`src/rtl/lut_cfg_pkg.sv`:
```
// Shared state encoding and frame-geometry helpers for the LUT configuration loader;
// the bitstream generator test model imports the same functions.
package lut_cfg_pkg;

   typedef enum logic [1:0] {
      IDLE   = 2'd0,
      LOAD   = 2'd1,
      COMMIT = 2'd2,
      FINISH = 2'd3
   } state_t;

   // Frame = {split bit, lower LUT mem, upper LUT mem}
   function automatic int cfg_width(input int inputs);
      return 2 * (1 << inputs) + 1;
   endfunction

   function automatic int words_per_frame(input int cfg_w, input int word_w);
      return (cfg_w + word_w - 1) / word_w;
   endfunction

endpackage

```
`src/rtl/lut_cfg_frame_asm.sv`:
```
// Word-to-frame assembler: writes each accepted word into its frame slot, pulses frame_done on the
// last word (1-cycle registered frame); LUT_CFG_CHECK_EN adds a trailing even-parity word.
module lut_cfg_frame_asm
   import lut_cfg_pkg::*;
#(
   parameter int WORD_W = 8,
   parameter int CFG_W  = 33,
   parameter int WPF    = words_per_frame(CFG_W, WORD_W)
)(
   input  logic              config_clk,
   input  logic              config_rst,
   input  logic              clr,
   input  logic              accept,
   input  logic [WORD_W-1:0] word,
   output logic [CFG_W-1:0]  frame,
`ifdef LUT_CFG_CHECK_EN
   output logic              frame_bad,
`endif
   output logic              frame_done
);

`ifdef LUT_CFG_CHECK_EN
   localparam int TOTAL_WORDS = WPF + 1;
`else
   localparam int TOTAL_WORDS = WPF;
`endif
   localparam int WCNT_W = (TOTAL_WORDS > 1) ? $clog2(TOTAL_WORDS) : 1;
   localparam logic [WCNT_W-1:0] LAST_WCNT = WCNT_W'(TOTAL_WORDS - 1);

   logic [WCNT_W-1:0] wcnt;
   logic              last_word;

   assign last_word = accept && (wcnt == LAST_WCNT);

   always_ff @(posedge config_clk) begin
      if (config_rst || clr) begin
         wcnt <= '0;
      end else if (accept) begin
         wcnt <= last_word ? '0 : wcnt + WCNT_W'(1);
      end
   end

   // Per-bit slot decode; bits of the last word past CFG_W have no home and fall away.
   always_ff @(posedge config_clk) begin
      if (config_rst) begin
         frame <= '0;
      end else if (accept) begin
         for (int b = 0; b < CFG_W; b++) begin
            if (wcnt == WCNT_W'(b / WORD_W)) begin
               frame[b] <= word[b % WORD_W];
            end
         end
      end
   end

`ifdef LUT_CFG_CHECK_EN
   logic parity_ok;

   assign parity_ok  = (word[0] == ^frame);
   assign frame_done = last_word && parity_ok;
   assign frame_bad  = last_word && !parity_ok;
`else
   assign frame_done = last_word;
`endif

endmodule

```
`src/rtl/lut_cfg_loader.sv`:
```
// Sequences full frames into NUM_SLICES LUT slices: config_en one cycle after a frame's last word;
// in_ready only in LOAD, in_valid low stalls forever. LUT_CFG_CHECK_EN enables per-frame parity and err.
module lut_cfg_loader
   import lut_cfg_pkg::*;
#(
   parameter int INPUTS          = 4,
   parameter int NUM_SLICES      = 4,
   parameter int WORD_W          = 8,
   parameter int CFG_W           = cfg_width(INPUTS),
   parameter int WORDS_PER_FRAME = words_per_frame(CFG_W, WORD_W)
)(
   input  logic                  config_clk,
   input  logic                  config_rst,
   input  logic                  start,
   input  logic                  in_valid,
   input  logic [WORD_W-1:0]     in_data,
   output logic                  in_ready,
   output logic [CFG_W-1:0]      config_in,
   output logic [NUM_SLICES-1:0] config_en,
   output logic                  busy,
   output logic                  done,
   output logic                  err
);

   localparam int IDX_W = (NUM_SLICES > 1) ? $clog2(NUM_SLICES) : 1;
   localparam logic [IDX_W-1:0] LAST_IDX = IDX_W'(NUM_SLICES - 1);

   state_t                state;
   state_t                state_nxt;
   logic [IDX_W-1:0]      idx;
   logic                  start_acc;
   logic                  accept;
   logic                  frame_done;
   logic                  last_slice;
   logic [NUM_SLICES-1:0] en_onehot;
`ifdef LUT_CFG_CHECK_EN
   logic                  frame_bad;
`endif

   assign start_acc  = (state == IDLE) && start;
   assign accept     = in_valid && in_ready;
   assign last_slice = (idx == LAST_IDX);

   lut_cfg_frame_asm #(
      .WORD_W (WORD_W),
      .CFG_W  (CFG_W),
      .WPF    (WORDS_PER_FRAME)
   ) u_frame_asm (
      .config_clk (config_clk),
      .config_rst (config_rst),
      .clr        (start_acc),
      .accept     (accept),
      .word       (in_data),
      .frame      (config_in),
`ifdef LUT_CFG_CHECK_EN
      .frame_bad  (frame_bad),
`endif
      .frame_done (frame_done)
   );

   always_ff @(posedge config_clk) begin
      if (config_rst) begin
         state <= IDLE;
      end else begin
         state <= state_nxt;
      end
   end

   always_comb begin
      state_nxt = state;
      case (state)
         IDLE:    if (start) state_nxt = LOAD;
         LOAD:    if (frame_done) state_nxt = COMMIT;
         COMMIT:  state_nxt = last_slice ? FINISH : LOAD;
         FINISH:  state_nxt = IDLE;
         default: state_nxt = IDLE;
      endcase
   end

   always_comb begin
      in_ready  = (state == LOAD);
      en_onehot = '0;
      en_onehot[idx] = 1'b1;
   end

   // config_en is registered off frame_done, so it is high exactly during COMMIT.
   always_ff @(posedge config_clk) begin
      if (config_rst) begin
         idx       <= '0;
         config_en <= '0;
         busy      <= 1'b0;
         done      <= 1'b0;
      end else begin
         config_en <= frame_done ? en_onehot : '0;
         if (start_acc) begin
            idx  <= '0;
            busy <= 1'b1;
            done <= 1'b0;
         end
         if ((state == COMMIT) && !last_slice) begin
            idx <= idx + IDX_W'(1);
         end
         if (state == FINISH) begin
            busy <= 1'b0;
            done <= 1'b1;
         end
      end
   end

`ifdef LUT_CFG_CHECK_EN
   always_ff @(posedge config_clk) begin
      if (config_rst || start_acc) begin
         err <= 1'b0;
      end else if (frame_bad) begin
         err <= 1'b1;
      end
   end
`else
   assign err = 1'b0;
`endif

endmodule

```
`config.mk`:
```
export PLATFORM = ihp-sg13g2
export DESIGN_NAME = lut_cfg_loader
export DESIGN_NICKNAME = d
export VERILOG_FILES = /design/src/rtl/lut_cfg_pkg.sv /design/src/rtl/lut_cfg_frame_asm.sv /design/src/rtl/lut_cfg_loader.sv
export SDC_FILE = /design/constraint.sdc
export NUM_CORES = 1
export LEC_CHECK = 0
export ABC_AREA = 1
export BUFFER_PORTS_ARGS = -buffer_cell sg13g2_buf_2
export CELL_PAD_IN_SITES_DETAIL_PLACEMENT = 1
export CELL_PAD_IN_SITES_GLOBAL_PLACEMENT = 1
export CORE_ASPECT_RATIO = 1.1
export CORE_MARGIN = 17
export CORE_UTILIZATION = 30
export DETAILED_ROUTE_END_ITERATION = 8
export PLACE_DENSITY_LB_ADDON = 0.1
export SYNTH_ARGS = -nofsm -noshare
export SYNTH_HDL_FRONTEND = slang
export SYNTH_SLANG_ARGS = --single-unit
export TNS_END_PERCENT = 5
```
`constraint.sdc`:
```
create_clock -name config_clk -period 1.2 [get_ports config_clk]
set_clock_uncertainty 0.05 [all_clocks]
set_input_delay 0.3 -clock config_clk [delete_from_list [all_inputs] [get_ports config_clk]]
set_output_delay 0.3 -clock config_clk [all_outputs]
set_load 0.01 [all_outputs]
```
==> results of run 1 <==
flip-flops by register name (all words and copies together), names as in the netlist:
register,flops
u_frame_asm.frame,33
busy,1
done,1
config_en,4
u_frame_asm.wcnt,3
state,2
idx,2
synthesized netlist by cell type:
cell type / number
nand2_1: 55
dfrbpq_1: 46
nand3_1: 31
nand2b_1: 25
nor2_1: 24
nor2b_1: 23
inv_1: 21
o21ai_1: 6
nor2b_2: 5
nor3_1: 5
a21oi_1: 4
buf_1: 4
buf_8: 4
nand2_2: 3
nor2_2: 2
buf_2: 1
inv_4: 1
tiehi: 1
tielo: 1
logic make-up after synthesis:
kind of cell | synth area share (%)
flops | 55.4
compound gates | 2.23
other cells | 0.357
simple gates | 35.7
buf+inv | 6.33
routing by layer:
metal / global-route usage (%) / vias up / wire (um)
Metal5: 0 / - / 0
Metal4: 0 / 0 / 73
Metal3: 9.03 / 6 / 3980
Metal2: 12.6 / 813 / 4200
Metal1: - / 1049 / -
area by class of cell:
| cell class | count | area [um2] |
|---|---|---|
| clock buffers | 9 | 131 |
| clock inverters | 2 | 10.9 |
| fillers | 964 | 7850 |
| inverters | 22 | 125 |
| multi-input cells | 183 | 1540 |
| flip-flops and latches | 46 | 2250 |
| tie cells | 47 | 341 |
| repair buffers | 75 | 682 |
power groups by stage:
stage / Sequential, mW / Combinational, mW / Clock [mW]
after global routing: 2.15 / 0.315 / 0.713
final: 2.15 / 0.276 / 0.631
after floorplan: 2.18 / 0.174 / 0
after global placement: 2.17 / 0.275 / 0
after detailed placement: 2.17 / 0.278 / 0
after CTS: 2.14 / 0.280 / 0.664
worst paths after layout:
| check | startpoint | end | slack [ps] |
|---|---|---|---|
| worst min register to register | idx[1]$_SDFFE_PP0P_ | config_en[1]$_SDFF_PP0_ | 250 |
| worst max register to register | state[1]$_SDFFE_PP0P_ | u_frame_asm.frame[25]$_SDFFE_PP0P_ | 130 |
| worst max-delay path | state[0]$_SDFFE_PP0P_ | in_ready | 120 |
| worst min-delay path | config_rst | idx[1]$_SDFFE_PP0P_ | 180 |
worst max-delay path: cells and delay by family, from the launching register on:
| family | cells | cell delay [ps] |
|---|---|---|
| buffers and inverters | 3 | 230 |
| and+or+nand+nor | 1 | 70 |
| DFF | 1 | 190 |
==> flow_summary.yaml, run 1 <==
power:
  p_per_area_nw_per_um2: 600
  p_sw_uw: 525
  cellLeakagePower_nw: 474
  peakVddDrop_mv: 4.20
  combPwrFrac_pct: 9.0
  power_frac_seq_pct: 70.3
  power_frac_clock_pct: 20.7
  swShare_pct: 17.2
  p_int_mw: 2.53
  fin_total_pwr_mw: 3.05
global_routing:
  grt_pass1_wl_mm: 13.1
  grt_overflow: 0
  antenna_found_initial: 0
  grt_max_degree: 9
  grt_pass1_vias: 2147
  track_usage_pct: 5.30
drt:
  antenna_left: 0
  vias_per_cell: 4.86
  drt_first_pass_iters: 4
  post-route-drc-count: 0
  totalWireLength_mm: 8.26
  drt_iter0_drc: 71
  avgRoutedWirePerCell_um: 21.5
  vias: 1868
clock_tree:
  postCtsHoldBufs: 0
  root_buffer: "buf_4"
  cts_sinks: 46
  numCtsBuffers: 9
  path_clk_slew_ps: 50
  cts_tree: "done"
  cts_setup_buffers: 0
  cts.repair.resized: 0
  cts_max_path_buffers: 2
  insertion_delay_ps: 240
  htreeDepth: 3
cells_and_area:
  final_cell_mix: "buf_2 (58), nand2_1 (55), dfrbpq_1 (46), tiehi (46), nand3_1 (31)"
  final_common_cell: "buf_2"
  area_growth_pct: 25.0
  fin_area_um2: 5090
  fin_nets: 396
  final_core_util_pct: 39.3
  n_antenna_cell: 0
  drive_above_1_share_pct: 20.8
  instances_no_fill: 384
placement:
  postPlaceCellArea_um2: 4940
  dpl.cell_count: 373
  pre_cts_ws_ps: -32.0
  dp_hpwl_mm: 6.49
  portBuffers: 51
  gp_congestion: 0.473
logic_synthesis:
  synth.top_cell.area_share_pct: 55.4
  post_synth.cell_area_avg_um2: 15.5
  synth_area_um2: 4070
  yosysUniqueCellTypes: 19
  synth_seq_area_share_pct: 55.4
  yosys.area.top_type: "dfrbpq_1"
  yosys_warnings: 1
  ys_top_cells_by_area: "dfrbpq_1 (55%), nand2_1 (9.8%), nand3_1 (6.9%), nand2b_1 (5.6%), nor2b_1 (5.1%)"
  synth-seq-cells: 46
  syn_inst: 262
hold_path:
  worstHoldPathCells: 2
  hold_path.class: "primary input to register"
timing:
  hold_violations: 0
  drv_fanout: 0
  rsz0062_at_grt: "no"
  holdWs_ps: 182
  maxSlewViolCount: 0
  setup_viol: 0
  tightest_slew_ps: 220
  slew_headroom_pct: 91.2
  fin_crit_ps: 1080
  fin_tns_setup_ps: 0
  clock.fmax_mhz: 922
  worst_slack_ps: 115
  fin_crit_sh_pct: 90.4
critical_path:
  start_kind: "register"
  slowest_stage: "dfrbpq_1"
  critPathCaptureType: "output pin"
  crit_fanout: 4
  required_ps: 850
  arrival_ps: 730
  cp_cell_sequence: "buf_2 -> nand2_1 -> inv_1 -> buf_2"
  max_stage_delay_ps: 190
  crit_path_frequent_cell: "buf_2"
  critPathKind: "register to output pin"
  reg2reg_depth: 9
floorplan:
  well_tap_count: 0
  io_pins: 53
  chipWidth_um: 145
  core_um2: 12900
  dieArea_um2: 22700
  rows: 31
  start_util_pct: 31.5
  die_h_um: 156
flow_run:
  maxCapViolCount: 0
status:
  status: "finished, final reports clean"
(Power assumes the default switching activity.)
==> inputs of run 2 (changes only) <==
--- a/config.mk
+++ b/config.mk
@@ -6,14 +6,15 @@
 export NUM_CORES = 1
 export LEC_CHECK = 0
 export ABC_AREA = 1
-export BUFFER_PORTS_ARGS = -buffer_cell sg13g2_buf_2
+export BUFFER_PORTS_ARGS = -buffer_cell sg13g2_buf_1
 export CELL_PAD_IN_SITES_DETAIL_PLACEMENT = 1
 export CELL_PAD_IN_SITES_GLOBAL_PLACEMENT = 1
 export CORE_ASPECT_RATIO = 1.1
-export CORE_MARGIN = 17
+export CORE_MARGIN = 20
 export CORE_UTILIZATION = 30
 export DETAILED_ROUTE_END_ITERATION = 8
 export PLACE_DENSITY_LB_ADDON = 0.1
+export SETUP_SLACK_MARGIN = 0.15
 export SYNTH_ARGS = -nofsm -noshare
 export SYNTH_HDL_FRONTEND = slang
 export SYNTH_SLANG_ARGS = --single-unit
==> flow_summary.yaml, run 2 (synthesized netlist as in run 1, its figures left out) <==
status:
  status: "finished, final reports clean"
timing:
  rsz0062_at_grt: "yes"
  fin_tns_setup_ps: 0
  fin_crit_ps: 1030
  maxSlewViolCount: 0
  drv_fanout: 0
  slew_headroom_pct: 92.9
  worst_slack_ps: 168
  fin_crit_sh_pct: 86.0
  setup_viol: 0
  tightest_slew_ps: 178
  holdWs_ps: 221
  hold_violations: 0
  clock.fmax_mhz: 969
clock_tree:
  path_clk_slew_ps: 50
  htreeDepth: 3
  insertion_delay_ps: 220
  postCtsHoldBufs: 0
  cts_sinks: 46
  cts_max_path_buffers: 2
  cts_tree: "done"
  numCtsBuffers: 9
  root_buffer: "buf_4"
critical_path:
  start_kind: "register"
  cp.buffers_inverters: 3
  arrival_ps: 1080
  crit_family: "simple AND/OR/NAND/NOR gates"
  slowest_stage: "dfrbpq_2"
  r2r_start: "state[1]$_SDFFE_PP0P_"
  critPathCaptureType: "register"
  crit_fanout: 7
  critPathKind: "register to register"
  cp-startpoint: "state[1]$_SDFFE_PP0P_"
  cp_cell_sequence: "inv_4 -> nand3_1 -> buf_2 -> nor2b_2 -> buf_2 -> nor2_1 -> nor2_1"
  required_ps: 1250
  max_stage_delay_ps: 200
placement:
  pre_cts_ws_ps: 1.29
  gp_congestion: 0.487
  dp_hpwl_mm: 6.74
  postPlaceCellArea_um2: 4870
  portBuffers: 51
  dpl.cell_count: 370
drt:
  drt_iter0_drc: 76
  vias_per_cell: 4.75
  drt_first_pass_iters: 4
  antenna_left: 0
  vias: 1818
  totalWireLength_mm: 8.25
  avgRoutedWirePerCell_um: 21.6
  post-route-drc-count: 0
global_routing:
  grt_overflow: 0
  grt_pass1_vias: 2011
  antenna_found_initial: 0
  grt_pass1_wl_mm: 13.0
  track_usage_pct: 4.80
  grt_max_degree: 9
cells_and_area:
  largest_register: "u_frame_asm.frame"
  area_growth_pct: 23.7
  largest_register_ffs: 33
  top_regs: "u_frame_asm.frame: 33 flops, config_en: 4 flops, u_frame_asm.wcnt: 3 flops"
  instances_no_fill: 383
  final_common_cell: "buf_1"
  final_core_util_pct: 38.7
  multi_input_area_um2: 1550
  final_cell_mix: "buf_1 (63), nand2_1 (54), tiehi (46), dfrbpq_1 (44), nand3_1 (31)"
  fillers: 986
  fin_nets: 395
  fin_area_um2: 5030
  seq_area_um2: 2260
  n_antenna_cell: 0
  drive_above_1_share_pct: 8.88
floorplan:
  start_util_pct: 31.3
  core_um2: 13000
  well_tap_count: 0
  rows: 31
  chipWidth_um: 151
  die_h_um: 162
  dieArea_um2: 24500
  io_pins: 53
hold_path:
  min_from: "config_rst"
  hold_path.class: "primary input to register"
power:
  power_frac_seq_pct: 70.8
  fin_total_pwr_mw: 3.04
  p_int_mw: 2.52
  combPwrFrac_pct: 8.8
  p_per_area_nw_per_um2: 603
  cellLeakagePower_nw: 476
  peakVddDrop_mv: 7.53
  swShare_pct: 16.8
  power_frac_clock_pct: 20.4
  p_sw_uw: 511
flow_run:
  maxCapViolCount: 0
## run 2: repair_timing
item / 4_1_cts / 5_1_grt
gates resized for setup: 3 / 2
setup endpoints to repair: 8 / 39
setup buffers: 0 / 2
pin swaps: 1 / 0
## run 2: worst paths after layout
kind                            slack, ps  cells past startpoint                            endpoint
worst max-delay path                  170                      7  u_frame_asm.frame[27]$_SDFFE_PP0P_
worst min-delay path                  220                      2                 idx[0]$_SDFFE_PP0P_
worst max register to register        170                      7  u_frame_asm.frame[27]$_SDFFE_PP0P_
worst min register to register        250                      1             config_en[1]$_SDFF_PP0_
## run 2: layout make-up
| cell class | count | share of cell area (%) |
|---|---|---|
| tie cells | 47 | 6.78 |
| clock inverters | 2 | 0.216 |
| repair buffers | 74 | 12.3 |
| inverters | 22 | 2.49 |
| flip-flops and latches | 46 | 44.8 |
| multi-input cells | 183 | 30.7 |
| clock buffers | 9 | 2.60 |
## run 2: power groups by stage
| stage | clock, mW | sequential (mW) | combinational, mW |
|---|---|---|---|
| 2_1_floorplan | 0 | 2.18 | 0.174 |
| 5_1_grt | 0.714 | 2.15 | 0.304 |
| 4_1_cts | 0.666 | 2.15 | 0.271 |
| 6_report | 0.619 | 2.15 | 0.267 |
| 3_5_place_dp | 0 | 2.18 | 0.268 |
| 3_3_place_gp | 0 | 2.18 | 0.265 |
## run 2: routing by layer
| layer | GRT usage (%) | wire length [um] |
|---|---|---|
| Metal5 | 0 | 0 |
| Metal4 | 0 | 22 |
| Metal3 | 7.55 | 3500 |
| Metal2 | 12.1 | 4730 |
==> inputs of run 3 (changes only) <==
--- a/config.mk
+++ b/config.mk
@@ -11,11 +11,12 @@
 export CELL_PAD_IN_SITES_GLOBAL_PLACEMENT = 1
 export CORE_ASPECT_RATIO = 1.1
 export CORE_MARGIN = 20
-export CORE_UTILIZATION = 30
+export CORE_UTILIZATION = 43
 export DETAILED_ROUTE_END_ITERATION = 8
 export PLACE_DENSITY_LB_ADDON = 0.1
 export SETUP_SLACK_MARGIN = 0.15
 export SYNTH_ARGS = -nofsm -noshare
 export SYNTH_HDL_FRONTEND = slang
+export SYNTH_HIERARCHICAL = 1
 export SYNTH_SLANG_ARGS = --single-unit
 export TNS_END_PERCENT = 5
==> flow_summary.yaml, run 3 <==
hold_path:
  hold_path.class: "register to register"
  min_from: "u_frame_asm/frame[5]$_SDFFE_PP0P_"
floorplan:
  rows: 26
  die_h_um: 143
  well_tap_count: 0
  dieArea_um2: 19100
  core_um2: 9150
  chipWidth_um: 134
  start_util_pct: 45.3
  io_pins: 53
logic_synthesis:
  yosys.area.top_type: "dfrbpq_1"
  yosysMostFrequentCell: "nand2_1"
  yosysUniqueCellTypes: 23
  synth-seq-cells: 46
  yosys_warnings: 4
  synth_seq_area_share_pct: 54.3
  synth.top_cell.area_share_pct: 54.3
  ys_top_cells_by_area: "dfrbpq_1 (54%), nand2_1 (10%), nor2_1 (7.0%), nand3_1 (5.9%), nor2_2 (4.2%)"
  synth_area_um2: 4150
  syn_inst: 267
  post_synth.cell_area_avg_um2: 15.5
  yosys-top-cells-count: "nand2_1 (57), dfrbpq_1 (46), nor2_1 (40)"
  synth_flop_cell: "dfrbpq_1"
power:
  cellLeakagePower_nw: 230
  peakVddDrop_mv: 4.18
  combPwrFrac_pct: 9.1
  swShare_pct: 17.5
  power_frac_seq_pct: 70.5
  p_sw_uw: 534
  power_frac_clock_pct: 20.3
  p_int_mw: 2.52
  p_per_area_nw_per_um2: 595
placement:
  portBuffers: 51
  gp_congestion: 0.506
  dp_hpwl_mm: 6.54
  pre_cts_ws_ps: 13.8
global_routing:
  track_usage_pct: 6.37
  grt_max_degree: 9
  grt_pass1_wl_mm: 13.2
  grt_busiest_layer: "Metal2"
  antenna_found_initial: 0
  grt_overflow: 0
  metal2_usage_pct: 16.9
  use_metal3_pct: 9.57
  grt_pass1_vias: 2080
  grt_use_metal4_pct: 0
cells_and_area:
  final_cell_mix: "buf_1 (64), nand2_1 (57), tiehi (46), dfrbpq_1 (45), nor2_1 (40)"
  fin_nets: 403
  area_growth_pct: 23.7
  n_antenna_cell: 0
  drive_above_1_share_pct: 15.9
  largest_register_ffs: 33
  final_common_cell: "buf_1"
  largest_register: "u_frame_asm/frame"
  top_regs: "u_frame_asm/frame: 33 flops, config_en: 4 flops, u_frame_asm/wcnt: 3 flops"
drt:
  avgRoutedWirePerCell_um: 21.4
  vias: 1894
  vias_per_cell: 4.84
  drt_first_pass_iters: 4
  post-route-drc-count: 0
  totalWireLength_mm: 8.37
  drt_iter0_drc: 92
  antenna_left: 0
clock_tree:
  numCtsBuffers: 9
  root_buffer: "buf_4"
  htreeDepth: 3
  cts_max_path_buffers: 2
  path_clk_slew_ps: 40
  insertion_delay_ps: 240
  cts_sinks: 46
  postCtsHoldBufs: 0
  cts_tree: "done"
timing:
  drv_fanout: 0
  fin_tns_setup_ps: 0
  setup_viol: 0
  rsz0062_at_grt: "yes"
  fin_crit_sh_pct: 88.5
  fin_crit_ps: 1060
  maxSlewViolCount: 0
  hold_violations: 0
  tightest_slew_ps: 200
  clock.fmax_mhz: 942
  worst_slack_ps: 138
  slew_headroom_pct: 92.0
critical_path:
  required_ps: 850
  start_kind: "register"
  slowest_stage: "dfrbpq_2"
  max_stage_delay_ps: 200
  critPathKind: "register to output pin"
  critPathCaptureType: "output pin"
  r2r_start: "state[0]$_SDFFE_PP0P_"
  arrival_ps: 710
  cp-startpoint: "state[0]$_SDFFE_PP0P_"
  crit_fanout: 3
  cp_cell_sequence: "inv_4 -> nor2_2 -> buf_1 -> buf_2"
status:
  status: "finished, final reports clean"
flow_run:
  maxCapViolCount: 0
-- run 3: stage by stage --
step	cells	area [um2]	hold WS, ps	util, %	power, mW
floorplan	311	4470	211	-	2.35
global placement	376	4940	228	54.0	2.44
detailed placement	376	4940	232	54.0	2.45
CTS	390	5120	229	55.9	3.08
global route	391	5130	257	56.1	3.17
finish	391	5130	243	56.1	3.05
-- run 3: layout make-up --
class	count	area, um2
Fill cell	670	4020
Multi-Input combinational cell	186	1600
Clock buffer	9	131
Tie cell	47	341
Timing Repair Buffer	78	651
Clock inverter	2	10.9
Sequential cell	46	2260
Inverter	23	147
-- run 3: worst max-delay path: cells and delay by family (launching register included) --
kind,cells,cell delay [ps]
simple gates,1,50
flops,1,200
buf+inv,3,230
-- run 3: power groups by stage --
stage	Sequential, mW	Clock [mW]	Combinational (mW)
2_1_floorplan	2.19	0	0.169
3_3_place_gp	2.18	0	0.262
3_5_place_dp	2.18	0	0.267
4_1_cts	2.15	0.649	0.275
5_1_grt	2.15	0.697	0.315
6_report	2.15	0.621	0.279
-- run 3: layer usage --
metal | vias to the layer above | wire length (um)
Metal1 | 1067 | -
Metal3 | 11 | 3620
Metal2 | 816 | 4690
Metal4 | 0 | 52
Metal5 | - | 0
-- run 3: timing repair --
action | 4_1_cts | 5_1_grt
cloned | 0 | 0
setup buffers | 3 | 1
hold endpoints to repair | 0 | 0
pin swaps | 1 | 3
resized for setup | 6 | 3
setup endpoints to repair | 26 | 40
-- run 3: path summary, 6_finish.rpt --
kind / end / slack [ps] / depth (start not counted)
worst max-delay path: in_ready / 140 / 4
worst min register to register: u_frame_asm/frame[5]$_SDFFE_PP0P_ / 240 / 2
worst min-delay path: u_frame_asm/frame[5]$_SDFFE_PP0P_ / 240 / 2
worst max register to register: u_frame_asm/frame[2]$_SDFFE_PP0P_ / 140 / 10
-- run 3: cell families (layout without fill, tap and decap cells) --
logic type	Yosys count	after routing	share of synthesized area, %
AND/OR/NAND/NOR	167	167	34.1
other	3	47	0.525
buffers and inverters	32	112	6.78
XOR/XNOR	1	1	0.350
AO/OA/AOI/OAI	18	18	3.94
flip-flops	46	46	54.3
